<file path="src/rtl/memory_board.sv">
// Memory-game board controller: shared cursor, two-flip turns, pair compare,
// mismatch hold window, two-player scoring and end-of-game detection.
module memory_board #(
    parameter int unsigned N_TILES     = 16,
    parameter int unsigned LABEL_W     = 4,
    parameter int unsigned HOLD_CYCLES = 4
) (
    input  logic                                 clk,
    input  logic                                 rst,
    input  logic                                 move,
    input  logic                                 select,
    input  logic [N_TILES*LABEL_W-1:0]           labels_in,
    output logic [2*N_TILES-1:0]                 tile_view,
    output logic [$clog2(N_TILES)-1:0]           cursor,
    output logic                                 player,
    output logic [$clog2(N_TILES/2+1)-1:0]       score0,
    output logic [$clog2(N_TILES/2+1)-1:0]       score1,
    output logic                                 match_pulse,
    output logic                                 mismatch_pulse,
    output logic                                 done
);

    localparam int unsigned IDX_W   = $clog2(N_TILES);
    localparam int unsigned SCORE_W = $clog2(N_TILES/2+1);
    localparam int unsigned HOLD_W  = $clog2(HOLD_CYCLES+1);

    localparam logic [2:0] S_FIRST   = 3'd0;
    localparam logic [2:0] S_SECOND  = 3'd1;
    localparam logic [2:0] S_COMPARE = 3'd2;
    localparam logic [2:0] S_HOLD    = 3'd3;
    localparam logic [2:0] S_DONE    = 3'd4;

    localparam logic [1:0] T_HIDDEN  = 2'b00;
    localparam logic [1:0] T_FLIPPED = 2'b01;
    localparam logic [1:0] T_MATCHED = 2'b10;

    logic [2:0]         state_q, state_d;
    logic [IDX_W-1:0]   cursor_q, cursor_d;
    logic [IDX_W-1:0]   a_q, a_d;
    logic [IDX_W-1:0]   b_q, b_d;
    logic [1:0]         tile_q [N_TILES];
    logic [1:0]         tile_d [N_TILES];
    logic               player_q, player_d;
    logic [SCORE_W-1:0] score0_q, score0_d;
    logic [SCORE_W-1:0] score1_q, score1_d;
    logic [SCORE_W-1:0] pairs_q, pairs_d;
    logic [HOLD_W-1:0]  hold_q, hold_d;
    logic               match_q, match_d;
    logic               mismatch_q, mismatch_d;
    logic               done_q, done_d;

    logic [LABEL_W-1:0] label_arr [N_TILES];
    logic [IDX_W-1:0]   cursor_next;
    logic               last_pair;

    // Unpack labels and pack tile codes for the outputs
    for (genvar i = 0; i < int'(N_TILES); i++) begin : g_tiles
        assign label_arr[i]         = labels_in[i*LABEL_W +: LABEL_W];
        assign tile_view[2*i +: 2]  = tile_q[i];
    end

    assign cursor_next = (cursor_q == IDX_W'(N_TILES-1)) ? '0 : cursor_q + IDX_W'(1);
    assign last_pair   = (pairs_q == SCORE_W'(N_TILES/2-1));

    // Next-state and datapath
    always_comb begin
        state_d    = state_q;
        cursor_d   = cursor_q;
        a_d        = a_q;
        b_d        = b_q;
        tile_d     = tile_q;
        player_d   = player_q;
        score0_d   = score0_q;
        score1_d   = score1_q;
        pairs_d    = pairs_q;
        hold_d     = hold_q;
        match_d    = 1'b0;
        mismatch_d = 1'b0;
        done_d     = done_q;

        // Select below uses cursor_q, so a simultaneous move acts after it
        if (move && (state_q != S_DONE)) begin
            cursor_d = cursor_next;
        end

        case (state_q)
            S_FIRST: begin
                if (select && (tile_q[cursor_q] == T_HIDDEN)) begin
                    tile_d[cursor_q] = T_FLIPPED;
                    a_d              = cursor_q;
                    state_d          = S_SECOND;
                end
            end
            S_SECOND: begin
                if (select && (tile_q[cursor_q] == T_HIDDEN)) begin
                    tile_d[cursor_q] = T_FLIPPED;
                    b_d              = cursor_q;
                    state_d          = S_COMPARE;
                end
            end
            S_COMPARE: begin
                if (label_arr[a_q] == label_arr[b_q]) begin
                    tile_d[a_q] = T_MATCHED;
                    tile_d[b_q] = T_MATCHED;
                    if (player_q) begin
                        score1_d = score1_q + SCORE_W'(1);
                    end else begin
                        score0_d = score0_q + SCORE_W'(1);
                    end
                    match_d = 1'b1;
                    pairs_d = pairs_q + SCORE_W'(1);
                    if (last_pair) begin
                        done_d  = 1'b1;
                        state_d = S_DONE;
                    end else begin
                        state_d = S_FIRST;
                    end
                end else begin
                    mismatch_d = 1'b1;
                    hold_d     = HOLD_W'(HOLD_CYCLES);
                    state_d    = S_HOLD;
                end
            end
            S_HOLD: begin
                if (hold_q <= HOLD_W'(1)) begin
                    hold_d      = '0;
                    tile_d[a_q] = T_HIDDEN;
                    tile_d[b_q] = T_HIDDEN;
                    player_d    = ~player_q;
                    state_d     = S_FIRST;
                end else begin
                    hold_d = hold_q - HOLD_W'(1);
                end
            end
            S_DONE: begin
                state_d = S_DONE;
            end
            default: begin
                state_d = S_FIRST;
            end
        endcase
    end

    // State registers
    always_ff @(posedge clk or negedge rst) begin
        if (!rst) begin
            state_q    <= S_FIRST;
            cursor_q   <= '0;
            a_q        <= '0;
            b_q        <= '0;
            for (int i = 0; i < int'(N_TILES); i++) begin
                tile_q[i] <= T_HIDDEN;
            end
            player_q   <= 1'b0;
            score0_q   <= '0;
            score1_q   <= '0;
            pairs_q    <= '0;
            hold_q     <= '0;
            match_q    <= 1'b0;
            mismatch_q <= 1'b0;
            done_q     <= 1'b0;
        end else begin
            state_q    <= state_d;
            cursor_q   <= cursor_d;
            a_q        <= a_d;
            b_q        <= b_d;
            tile_q     <= tile_d;
            player_q   <= player_d;
            score0_q   <= score0_d;
            score1_q   <= score1_d;
            pairs_q    <= pairs_d;
            hold_q     <= hold_d;
            match_q    <= match_d;
            mismatch_q <= mismatch_d;
            done_q     <= done_d;
        end
    end

    assign cursor         = cursor_q;
    assign player         = player_q;
    assign score0         = score0_q;
    assign score1         = score1_q;
    assign match_pulse    = match_q;
    assign mismatch_pulse = mismatch_q;
    assign done           = done_q;

endmodule

</file>
<file path="config.mk">
export PLATFORM = asap7
export DESIGN_NAME = memory_board
export DESIGN_NICKNAME = d
export VERILOG_FILES = /design/src/rtl/memory_board.sv
export SDC_FILE = /design/constraint.sdc
export NUM_CORES = 1
export LEC_CHECK = 0
export ABC_AREA = 1
export BUFFER_PORTS_ARGS = -buffer_cell BUFx2_ASAP7_75t_R
export CORE_ASPECT_RATIO = 0.6
export CORE_MARGIN = 1.2
export CORE_UTILIZATION = 38
export CORNER = TC
export CTS_CLUSTER_SIZE = 8
export DETAILED_ROUTE_END_ITERATION = 7
export PLACE_DENSITY = 0.6
export SETUP_SLACK_MARGIN = 2.0
export SLEW_MARGIN = 20
export SYNTH_ARGS = -nofsm -noshare
export SYNTH_HDL_FRONTEND = slang
export SYNTH_SLANG_ARGS = --single-unit
</file>
<file path="constraint.sdc">
# times in ps, capacitances in fF
create_clock -name clk -period 390 [get_ports clk]
set_input_delay 58.5 -clock clk [delete_from_list [all_inputs] [get_ports clk]]
set_output_delay 58.5 -clock clk [all_outputs]
set_load 5 [all_outputs]
</file>
==> out/qor_table.md, run 1 <==
| Parameter | Reported | Unit |
|:---|:---|:---|
| Share of synthesized flip-flops with an asynchronous set or reset | 100 | % |
| Setup Skew | 3.84 | ps |
| Fin crit share | 102 | % |
| Synth top area cells | DFFASRHQNx1_ASAP7_75t_R (24%), NAND2x1_ASAP7_75t_R (16%), OAI21x1_ASAP7_75t_R (9.2%), AOI21x1_ASAP7_75t_R (7.2%), NAND2x2_ASAP7_75t_R (5.9%) | - |
| Maximum capacitance violations | 0 | - |
| Detail-routed net length per standard cell | 2.44 | um |
| P per Cell Area | 20600 | nW/um2 |
| Sort of element at the end of the critical path | register | - |
| Register bit count reported by yosys | 66 | - |
| Number of clock sinks seen by CTS | 66 | - |
| Total power after layout | 2.60 | mW |
| End-of-flow core utilization | 46.1 | % |
| Worst min path class | input pin to asynchronous set/reset pin | - |
| Amount of wire on M4 after detailed routing | 335 | um |
| Transition time at the pin with the least slew margin | 204 | ps |
| Combinational power share | 78.0 | % |
| Number of buffers created by CTS | 9 | - |
| First-pass GRT wire length | 4.22 | mm |
| Cells after Synth | 824 | - |
| Clock Tree Root | BUFx8_ASAP7_75t_R | - |
| Largest driver fanout on the critical path | 9 | - |
| Count of cell types in the netlist | 31 | - |
| Global route total overflow | 0 | - |
| Top cells by instance count after synthesis | NAND2x1_ASAP7_75t_R (189), OAI21x1_ASAP7_75t_R (84), AOI21x1_ASAP7_75t_R (66), DFFASRHQNx1_ASAP7_75t_R (66), INVx1_ASAP7_75t_R (56) | - |
| Clock power share | 7.8 | % |
| Multi-input gate area | 71.0 | um2 |
| Reg2Reg Depth | 15 | - |
| Number of design-rule violations left by the first detailed-router iteration | 191 | - |
| Max clock buf depth | 2 | - |
| WL M2 | 1.21 | mm |
| Post-synthesis sequential area ratio | 23.5 | % |
| Number of top-level design ports | 116 | - |
| Type of the worst setup path | register to register | - |
| Most repeated cell in the gate-level netlist after synthesis | NAND2x1_ASAP7_75t_R | - |
| RSZ-0062 raised after global routing | yes | - |
| Mapped Avg Cell Area | 0.129 | um2 |
| Sequential share of power | 14.3 | % |
| Switching fraction of total power | 54.3 | % |
| Post-layout min period | 398 | ps |
| Hpwl dp | 2.16 | mm |
| Hold violation total from the final report | 0 | - |
| Worst-skew pair later-pin latency | 56 | ps |
| Mapped cell area | 106 | um2 |
| First-pass DRT Iterations | 4 | - |
| Antenna cells | 0 | - |
| Syn-to-layout area delta | 18.4 | % |
| Register clock-pin slew on the reported worst setup and hold paths | 18 | ps |
| CTS tree | built | - |
| Number of port buffers | 115 | - |
| Critical path origin | a_q[0]$_DFFE_PN0P_ | - |
| M3 Routed Length | 1.13 | mm |
| Violated checks | setup timing | - |
| Worst endpoint data arrival time | 435 | ps |
| Share of the synthesized area in the top cell type | 23.5 | % |
| Hold-fix buffers, CTS | 0 | - |
| Dpl ws | -10.7 | ps |
| Vias in the first global route | 7340 | - |
| Nature of the critical path startpoint | register | - |
| Largest net degree at the start of global routing | 47 | - |
| Area of the die | 369 | um2 |
| Post-route design area | 126 | um2 |
| Remaining design rule violation count | 0 | - |
| Register area | 25.0 | um2 |
| Routability congestion estimate | 0.569 | - |
| Count of vias placed by the detailed router | 8329 | - |
| Initial Util | 38.9 | % |
| Max Freq | 2510 | MHz |
| Internal power | 1.19 | mW |
| Number of non-filler instances in the completed layout | 1140 | - |
| R2r startpoint | a_q[0]$_DFFE_PN0P_ | - |
| Req. time, crit path | 427 | ps |
| Number of cells after detailed placement | 1113 | - |
| Floorplan Core Area | 273 | um2 |
| Cell type with the largest total area after synthesis | DFFASRHQNx1_ASAP7_75t_R | - |
| Main flop type after synthesis | DFFASRHQNx1_ASAP7_75t_R | - |
| Outcome | finished, violations left | - |
| Number of rows created at floorplan | 47 | - |
| Placed instance area | 121 | um2 |
| Count of nets after finishing | 1109 | - |
| Power spent charging and discharging nets | 1.41 | mW |
| Chip Width | 24.0 | um |
| Antenna viol nets, final | 0 | - |
| Share of layout cells above drive strength 1 | 32.9 | % |
| Maximum vdd drop | 0.00612 | V |
| Total wire length | 2.78 | mm |
| Warnings from Yosys | 1 | - |
| Relative slew slack | 36.2 | % |
| Max-slew violations | 0 | - |
| Die boundary height | 15.4 | um |
| Setup-failing EPs final | 32 | - |
| Via count normalized by instance count | 7.31 | - |
| H-tree levels | 3 | - |
| Final Worst Setup Slack | -7.88 | ps |
| Filler Cells Inserted | 1456 | - |
| Tot GR Track Use | 9.20 | % |
| Static leakage | 96.0 | nW |
## layer usage
layer	vias to the layer above	part of all wire, %	track usage [%]
M7	-	0	0
M6	0	0	0
M5	0	3.6	2.23
M4	102	12	3.43
M3	584	41	15.0
M2	4569	44	24.5
M1	3074	-	-
## power groups by stage
stage                     Sequential, mW  Clock (mW)  Combinational [mW]
final                              0.370       0.201                2.02
after floorplan                    0.356           0                1.65
after CTS                          0.369       0.203                1.98
after detailed placement           0.375           0                1.93
after global routing               0.376       0.210                2.11
after global placement             0.375           0                1.92
## worst max-delay path, cell delays in order (launching register included)
cell                     delay, ps
DFFASRHQNx1_ASAP7_75t_R         65
BUFx6f_ASAP7_75t_R              34
BUFx6f_ASAP7_75t_R              27
NAND2x1_ASAP7_75t_R             18
AOI21x1_ASAP7_75t_R             14
OAI21x1_ASAP7_75t_R             17
NAND2x1_ASAP7_75t_R             12
NOR2x1_ASAP7_75t_R              19
XOR2x2_ASAP7_75t_R              32
NOR2x1_ASAP7_75t_R              16
NAND2x2_ASAP7_75t_R             15
AOI21x1_ASAP7_75t_R             16
BUFx6f_ASAP7_75t_R              25
BUFx6f_ASAP7_75t_R              24
NAND3x1_ASAP7_75t_R             16
NAND2x2_ASAP7_75t_R             16
## cells in the final DEF (no fill, tap or decap), types with 2 or more instances in the layout
cell	count
XNOR2x1_ASAP7_75t_R	4
NAND3x1_ASAP7_75t_R	20
BUFx6f_ASAP7_75t_R	24
OR3x1_ASAP7_75t_R	37
BUFx8_ASAP7_75t_R	10
NOR2x2_ASAP7_75t_R	10
INVx13_ASAP7_75t_R	2
INVx1_ASAP7_75t_R	54
TIEHIx1_ASAP7_75t_R	66
BUFx3_ASAP7_75t_R	46
INVx6_ASAP7_75t_R	2
INVx2_ASAP7_75t_R	19
AND3x1_ASAP7_75t_R	5
BUFx2_ASAP7_75t_R	116
BUFx12f_ASAP7_75t_R	4
AND2x2_ASAP7_75t_R	10
AOI21x1_ASAP7_75t_R	66
OA21x2_ASAP7_75t_R	7
NAND2x2_ASAP7_75t_R	46
NOR2x1_ASAP7_75t_R	37
NAND3x2_ASAP7_75t_R	19
AO32x1_ASAP7_75t_R	33
NAND2x1_ASAP7_75t_R	186
DFFASRHQNx1_ASAP7_75t_R	66
BUFx10_ASAP7_75t_R	3
XOR2x2_ASAP7_75t_R	20
AO21x1_ASAP7_75t_R	42
OAI21x1_ASAP7_75t_R	84
## worst paths after layout
path | to | slack [ps]
worst max-delay path | tile_view[7]$_DFFE_PN0P_ | -8
max in group asynchronous | tile_view[15]$_DFFE_PN0P_ | 259
min in group clk | cursor[0]$_DFFE_PN0P_ | 50
worst max register to register | tile_view[7]$_DFFE_PN0P_ | -8
worst min register to register | score1[2]$_DFFE_PN0P_ | 58
worst min-delay path | match_pulse$_DFF_PN0_ | 26
## cell families (layout without fill, tap and decap cells)
kind of cell,after synthesis,after routing,share of synthesized area [%]
simple gates,371,371,38.3
compound gates,234,234,24.5
buf+inv,128,285,10.0
flops,66,66,23.5
xor+xnor,24,24,3.67
other cells,1,66,0.0411
## layout make-up
class	count	share of cell area (%)
sequential	66	19.9
multi-input combinational	629	56.4
tap	94	2.18
timing repair buffer	192	13.8
tie	66	2.29
clock buffer	12	1.71
inverter	75	3.10
timing repair inverter	2	0.370
clock inverter	4	0.301
## repair_timing
action,in CTS,in global routing
pin swaps,2,2
gates cloned,2,3
setup endpoints to repair,34,44
gates resized for setup,20,10
setup buffers,4,2
## sequential cells by signal, summed over array words and instances (netlist names), 3 cells and up
| register | count |
|---|---|
| tile_view | 32 |
| a_q | 4 |
| b_q | 4 |
| cursor | 4 |
| pairs_q | 4 |
| score0 | 4 |
| score1 | 4 |
| hold_q | 3 |
| state_q | 3 |
## through the flow
stage,TNS (ps),hold WS (ps)
after floorplan,0,37.3
final,-129,26.0
after detailed placement,-85.8,58.5
after CTS,0,27.8
after global routing,-598,28.4
after global placement,-101,56.3
(Power assumes the default switching activity.)
==> run 2, diff against run 1 <==
- SLEW_MARGIN: 20 -> 15
- clock period: 390 -> 440 ps (I/O delays scaled with it)
==> run 2 against run 1 <==
  * The flow now finishes without violations
  * Sequential power shrank 9.7%
  * Highest routed layer unchanged
  * Largest power group unchanged
  * Largest cell class unchanged
  * Worst setup slack improved by 15 ps
  * Cell count shrank 3.7%
  * Clock power decreased by 22%
  * Critical path type unchanged
==> out/qor_table.md, run 2 (synthesis results as in run 1) <==
| Parameter | Reported | Unit |
|:---|:---|:---|
| Hpwl dp | 2.07 | mm |
| Global route total overflow | 0 | - |
| Initial Util | 38.9 | % |
| Sort of element at the end of the critical path | register | - |
| Total power after layout | 2.17 | mW |
| Filler Cells Inserted | 1460 | - |
| Count of vias placed by the detailed router | 8285 | - |
| Die boundary height | 15.4 | um |
| Clock power share | 7.2 | % |
| Transition time at the pin with the least slew margin | 167 | ps |
| Via count normalized by instance count | 7.55 | - |
| Syn-to-layout area delta | 14.4 | % |
| Remaining design rule violation count | 0 | - |
| First-pass DRT Iterations | 4 | - |
| Outcome | finished, final reports clean | - |
| Switching fraction of total power | 56.1 | % |
| Tot GR Track Use | 8.87 | % |
| Multi-input gate area | 71.5 | um2 |
| Largest net degree at the start of global routing | 67 | - |
| Req. time, crit path | 476 | ps |
| Internal power | 0.953 | mW |
| Clock Tree Root | BUFx8_ASAP7_75t_R | - |
| Setup slack on the worst flop-to-flop path | 7 | ps |
| Chip Width | 24.0 | um |
| Post-layout min period | 433 | ps |
| Area of the die | 369 | um2 |
| Relative slew slack | 47.9 | % |
| Number of port buffers | 115 | - |
| Power spent charging and discharging nets | 1.22 | mW |
| H-tree levels | 3 | - |
| Routability congestion estimate | 0.568 | - |
| Combinational power share | 77.4 | % |
| Max Freq | 2310 | MHz |
| Static leakage | 89.6 | nW |
| Reg2Reg Depth | 14 | - |
| Maximum capacitance violations | 0 | - |
| Register area | 25.0 | um2 |
| Count of nets after finishing | 1069 | - |
| Final worst hold slack | 35.7 | ps |
| Total wire length | 2.80 | mm |
| Register clock-pin slew on the reported worst setup and hold paths | 16 | ps |
| Number of rows created at floorplan | 47 | - |
| Antenna viol nets, final | 0 | - |
| Worst endpoint data arrival time | 468 | ps |
| Most frequent cells in the layout | NAND2x1_ASAP7_75t_R (179), BUFx2_ASAP7_75t_R (116), OAI21x1_ASAP7_75t_R (84) | - |
| Share of layout cells above drive strength 1 | 30.7 | % |
| Setup Skew | 4.11 | ps |
| Largest driver fanout on the critical path | 18 | - |
| Hold violation total from the final report | 0 | - |
| RSZ-0062 raised after global routing | yes | - |
| Worst-skew pair later-pin latency | 56 | ps |
| Worst min path class | input pin to asynchronous set/reset pin | - |
| Floorplan Core Area | 273 | um2 |
| Most common cell after layout, fill and taps aside | NAND2x1_ASAP7_75t_R | - |
| Post-route design area | 122 | um2 |
| Detail-routed net length per standard cell | 2.55 | um |
| Max-slew violations | 0 | - |
| Final Worst Setup Slack | 7.35 | ps |
| P per Cell Area | 17800 | nW/um2 |
| Nature of the critical path startpoint | register | - |
| Number of buffers created by CTS | 9 | - |
| Vias in the first global route | 7084 | - |
| Placed instance area | 117 | um2 |
| Maximum vdd drop | 0.00518 | V |
| Number of top-level design ports | 116 | - |
| Final TNS setup | 0 | ps |
| Flip-flop count of the largest register after layout | 32 | - |
| Fin crit share | 98.3 | % |
| Dpl ws | 3.83 | ps |
| Max clock buf depth | 2 | - |
| First-pass GRT wire length | 4.07 | mm |
| Antenna cells | 0 | - |
| Number of clock sinks seen by CTS | 66 | - |
| Number of design-rule violations left by the first detailed-router iteration | 136 | - |
| Type of the worst setup path | register to register | - |
| CTS tree | built | - |
| Setup-failing EPs final | 0 | - |
| Sequential share of power | 15.4 | % |
==> run 2: cell count changes in the layout (fill, tap and decap cells not counted), sizes merged <==
cell	change
BUF	-39
CKINVDC	-1
INV	-2
==> run 2: power by group through the flow <==
stage | registers (mW) | clock network (mW) | logic [mW]
2_1_floorplan | 0.315 | 0 | 1.46
3_3_place_gp | 0.334 | 0 | 1.58
3_5_place_dp | 0.334 | 0 | 1.58
4_1_cts | 0.331 | 0.159 | 1.58
5_1_grt | 0.338 | 0.165 | 1.75
6_report | 0.334 | 0.157 | 1.68
==> run 2: final cells by class <==
cell class                      count  share of cell area (%)
Timing Repair inverter              1                  0.0839
Tie cell                           66                    2.37
Multi-Input combinational cell    629                    58.7
Sequential cell                    66                    20.6
Clock inverter                      2                   0.120
Timing Repair Buffer              153                    11.1
Tap cell                           94                    2.25
Clock buffer                       12                    1.67
Inverter                           75                    3.13
==> run 2: repair_timing <==
action / 4_1_cts / 5_1_grt
setup buffers: 0 / 3
resized for setup: 0 / 35
hold buffers: 0 / 0
endpoints found under the setup margin: 0 / 34
hold endpoints to repair: 0 / 0
==> run 2: metrics by stage <==
step	util, %	std cells
5_1_grt	44.5	1098
2_1_floorplan	-	889
3_5_place_dp	42.6	1074
3_3_place_gp	42.6	1074
6_report	44.5	1098
4_1_cts	43.4	1088
==> run 2: worst max-delay path: stages, from the launching register on <==
cell and delay (ps):
DFFASRHQNx1_ASAP7_75t_R 92, BUFx5_ASAP7_75t_R 56, NAND2x1_ASAP7_75t_R 25, AOI21x1_ASAP7_75t_R 15, OAI21x1_ASAP7_75t_R 18, NAND2x1_ASAP7_75t_R 12
NOR2x1_ASAP7_75t_R 19, XOR2x2_ASAP7_75t_R 31, NOR2x1_ASAP7_75t_R 17, NAND2x2_ASAP7_75t_R 15, AOI21x1_ASAP7_75t_R 16, BUFx6f_ASAP7_75t_R 25
BUFx4f_ASAP7_75t_R 31, NAND3x1_ASAP7_75t_R 15, NAND2x1_ASAP7_75t_R 15
==> run 2: worst paths after layout <==
path	start	end
max	a_q[0]$_DFFE_PN0P_	tile_view[31]$_DFFE_PN0P_
max in group asynchronous	rst	tile_view[12]$_DFFE_PN0P_
min reg2reg	score1[2]$_DFFE_PN0P_	score1[2]$_DFFE_PN0P_
min in group clk	move	cursor[0]$_DFFE_PN0P_
max reg2reg	a_q[0]$_DFFE_PN0P_	tile_view[31]$_DFFE_PN0P_
min	rst	match_pulse$_DFF_PN0_
==> run 2: layer usage <==
layer	GRT usage, %	vias up	wire (um)
M1	-	2992	-
M3	14.6	581	1150
M5	1.69	0	81
M2	23.9	4609	1250
M7	0	-	0
M4	3.22	103	316
M6	0	0	0
==> run 3, diff against run 2 <==
- CORE_ASPECT_RATIO: 0.6 -> default
- CORE_UTILIZATION: 38 -> 50
- PLACE_DENSITY: 0.6 -> 0.74
- clock period: 440 -> 530 ps (I/O delays scaled with it)
==> run 3 against run 2 <==
  * Wire length decreased by 16%
  * Worst setup slack improved by 23 ps
  * Fmax fell by 13%
  * Combinational power shrank 25%
  * Sequential power decreased by 18%
  * Clock-buffer cell count down 2
  * Register-to-register slack improved by 23 ps
  * First-iteration DRC count increased by 34%
  * Clock power is 34% lower
  * Non-clock buffer count down 23
  * Sequential cell count unchanged
  * Global-route usage up 1.1 points
  * Critical path type unchanged
==> out/qor_table.md, run 3 (synthesis results as in run 1) <==
| Parameter | Reported | Unit |
|:---|:---|:---|
| Reg2Reg Depth | 13 | - |
| Worst-skew pair later-pin latency | 65 | ps |
| Critical path's top delay family | simple AND/OR/NAND/NOR gates | - |
| Critical path origin | b_q[0]$_DFFE_PN0P_ | - |
| Endpoint of the worst register-to-register path | tile_view[7]$_DFFE_PN0P_ | - |
| Combinational power share | 77.0 | % |
| Final Worst Setup Slack | 30.4 | ps |
| Req. time, crit path | 589 | ps |
| Ordered cell list for the critical path | BUFx3 > NAND2x1 > AOI21x1 > OAI21x1 > NAND2x1 > NOR2x2 > XOR2x2 > NOR2x1 > NAND2x2 > AOI21x1 > BUFx10 > NAND3x1 > NAND2x2 | - |
| Clock power share | 6.3 | % |
| Floorplan Core Area | 208 | um2 |
| Flip-flop count of the largest register after layout | 32 | - |
| Nature of the critical path startpoint | register | - |
| Remaining design rule violation count | 0 | - |
| Largest net degree at the start of global routing | 49 | - |
| CP Capture Point | tile_view[7]$_DFFE_PN0P_ | - |
| Power spent charging and discharging nets | 0.956 | mW |
| Number of cells after detailed placement | 1072 | - |
| Most frequent cells in the layout | NAND2x1_ASAP7_75t_R (189), BUFx2_ASAP7_75t_R (115), OAI21x1_ASAP7_75t_R (84) | - |
| Standard cell with the maximum stage delay on the critical path | DFFASRHQNx1_ASAP7_75t_R | - |
| Share of layout cells above drive strength 1 | 27.8 | % |
| Number of clock sinks seen by CTS | 66 | - |
| Number of rows created at floorplan | 53 | - |
| Max-slew violations | 0 | - |
| Sequential share of power | 16.7 | % |
| Detail-routed net length per standard cell | 2.15 | um |
| Number of non-filler instances in the completed layout | 1088 | - |
| Number of design-rule violations left by the first detailed-router iteration | 182 | - |
| Syn-to-layout area delta | 10.0 | % |
| Highest cell delay on the worst timing path | 93 | ps |
| M3 Routed Length | 1.13 | mm |
| Final TNS setup | 0 | ps |
| Buf/Inv on CP | 2 | - |
| Filler Cells Inserted | 1198 | - |
| Setup slack on the worst flop-to-flop path | 30 | ps |
| Clock Tree Root | BUFx4_ASAP7_75t_R | - |
| Area of the die | 288 | um2 |
| Post-layout min period | 500 | ps |
| Antenna viol nets, final | 0 | - |
| Hold violation total from the final report | 0 | - |
| Die boundary height | 17.0 | um |
| Initial Util | 51.2 | % |
| Amount of wire on M4 after detailed routing | 255 | um |
| Register clock-pin slew on the reported worst setup and hold paths | 25 | ps |
| Worst min path class | input pin to asynchronous set/reset pin | - |
| Number of buffers created by CTS | 9 | - |
| M2 track utilization from global routing | 24.4 | % |
| P per Cell Area | 14000 | nW/um2 |
| Antenna cells | 0 | - |
| Max clock buf depth | 2 | - |
| Transition time at the pin with the least slew margin | 208 | ps |
| Number of cells on the critical path | 13 | - |
| Routability congestion estimate | 0.578 | - |
| Count of nets after finishing | 1045 | - |
| Max Freq | 2000 | MHz |
| Sort of element at the end of the critical path | register | - |
| Maximum vdd drop | 0.00785 | V |
| Setup Skew | 4.27 | ps |
| Fin crit share | 94.3 | % |
| RSZ-0062 raised after global routing | no | - |
| H-tree levels | 3 | - |
| Largest driver fanout on the critical path | 33 | - |
| Internal power | 0.681 | mW |
| Total wire length | 2.34 | mm |
| PostCTS Resize Cnt | 0 | - |
| First-pass GRT wire length | 3.69 | mm |
| Dpl ws | 65.9 | ps |
| Setup-failing EPs final | 0 | - |
| Number of top-level design ports | 116 | - |
| Most common cell after layout, fill and taps aside | NAND2x1_ASAP7_75t_R | - |
| M4 track demand over resource in global routing | 2.11 | % |
| Relative slew slack | 35.1 | % |
| Outcome | finished, final reports clean | - |
| Number of port buffers | 115 | - |
| Post-CTS Setup Bufs | 0 | - |
| Chip Width | 17.0 | um |
| Via count normalized by instance count | 7.22 | - |
| Type of the worst setup path | register to register | - |
| Maximum capacitance violations | 0 | - |
| Hpwl dp | 1.71 | mm |
| Switching fraction of total power | 58.4 | % |
| WL M2 | 888 | um |
| GR Layer Usage M3 | 19.7 | % |
| Worst endpoint data arrival time | 558 | ps |
| R2r startpoint | b_q[0]$_DFFE_PN0P_ | - |
| Vias in the first global route | 7226 | - |
| Count of vias placed by the detailed router | 7859 | - |
| Hold-fix buffers, CTS | 0 | - |
| First-pass DRT Iterations | 5 | - |
| Static leakage | 82.2 | nW |
| CTS tree | built | - |
| Global route total overflow | 0 | - |
| Tot GR Track Use | 9.98 | % |
| Peak-usage layer in the global routing report | M2 | - |
## run 3: cell type report
type / instances / area, um2 / share of cell area [%]
multi-input cells: 629 / 70.6 / 60.4
flip-flops and latches: 66 / 25.0 / 21.4
repair buffers: 130 / 9.99 / 8.53
inverters: 75 / 3.81 / 3.25
well taps: 106 / 3.09 / 2.64
tie cells: 66 / 2.89 / 2.47
clock buffers: 10 / 1.12 / 0.959
clock inverters: 6 / 0.481 / 0.411
## run 3: worst min path at each step
| stage | start | end | slack [ps] | cells past startpoint |
|---|---|---|---|---|
| after global placement | score0[2]$_DFFE_PN0P_ | score0[2]$_DFFE_PN0P_ | 57 | 1 |
| after CTS | rst | tile_view[15]$_DFFE_PN0P_ | 53 | 1 |
| after detailed placement | score1[2]$_DFFE_PN0P_ | score1[2]$_DFFE_PN0P_ | 57 | 1 |
| after floorplan | score0[2]$_DFFE_PN0P_ | score0[2]$_DFFE_PN0P_ | 55 | 1 |
| after global routing | rst | tile_view[15]$_DFFE_PN0P_ | 53 | 1 |
| final | rst | tile_view[15]$_DFFE_PN0P_ | 51 | 1 |
## run 3: worst register-to-register path, stage by stage, from the launching register on
cell	delay (ps)
DFFASRHQNx1_ASAP7_75t_R	93
BUFx3_ASAP7_75t_R	65
NAND2x1_ASAP7_75t_R	31
AOI21x1_ASAP7_75t_R	15
OAI21x1_ASAP7_75t_R	16
NAND2x1_ASAP7_75t_R	24
NOR2x2_ASAP7_75t_R	18
XOR2x2_ASAP7_75t_R	37
NOR2x1_ASAP7_75t_R	15
NAND2x2_ASAP7_75t_R	20
AOI21x1_ASAP7_75t_R	14
BUFx10_ASAP7_75t_R	43
NAND3x1_ASAP7_75t_R	91
NAND2x2_ASAP7_75t_R	12
## run 3: power by group through the flow
stage / Sequential (mW) / Clock [mW] / Combinational, mW
floorplan: 0.262 / 0 / 1.21
global placement: 0.275 / 0 / 1.25
detailed placement: 0.276 / 0 / 1.26
CTS: 0.272 / 0.104 / 1.26
global route: 0.277 / 0.110 / 1.31
finish: 0.273 / 0.103 / 1.26
## run 3: routing by layer
layer,vias to the layer above,part of all wire (%)
M4,76,11
M5,0,3.0
M3,521,48
M6,0,0
M2,4316,38
M7,-,0
M1,2946,-
## run 3: per-stage QoR
stage	hold slack [ps]	utilization (%)	cell area, um2	power [mW]
5_1_grt	52.6	56.3	117	1.70
2_1_floorplan	54.9	-	109	1.48
3_3_place_gp	57.2	55.5	115	1.53
3_5_place_dp	56.8	55.5	115	1.53
4_1_cts	52.9	56.3	117	1.64
6_report	50.9	56.3	117	1.64
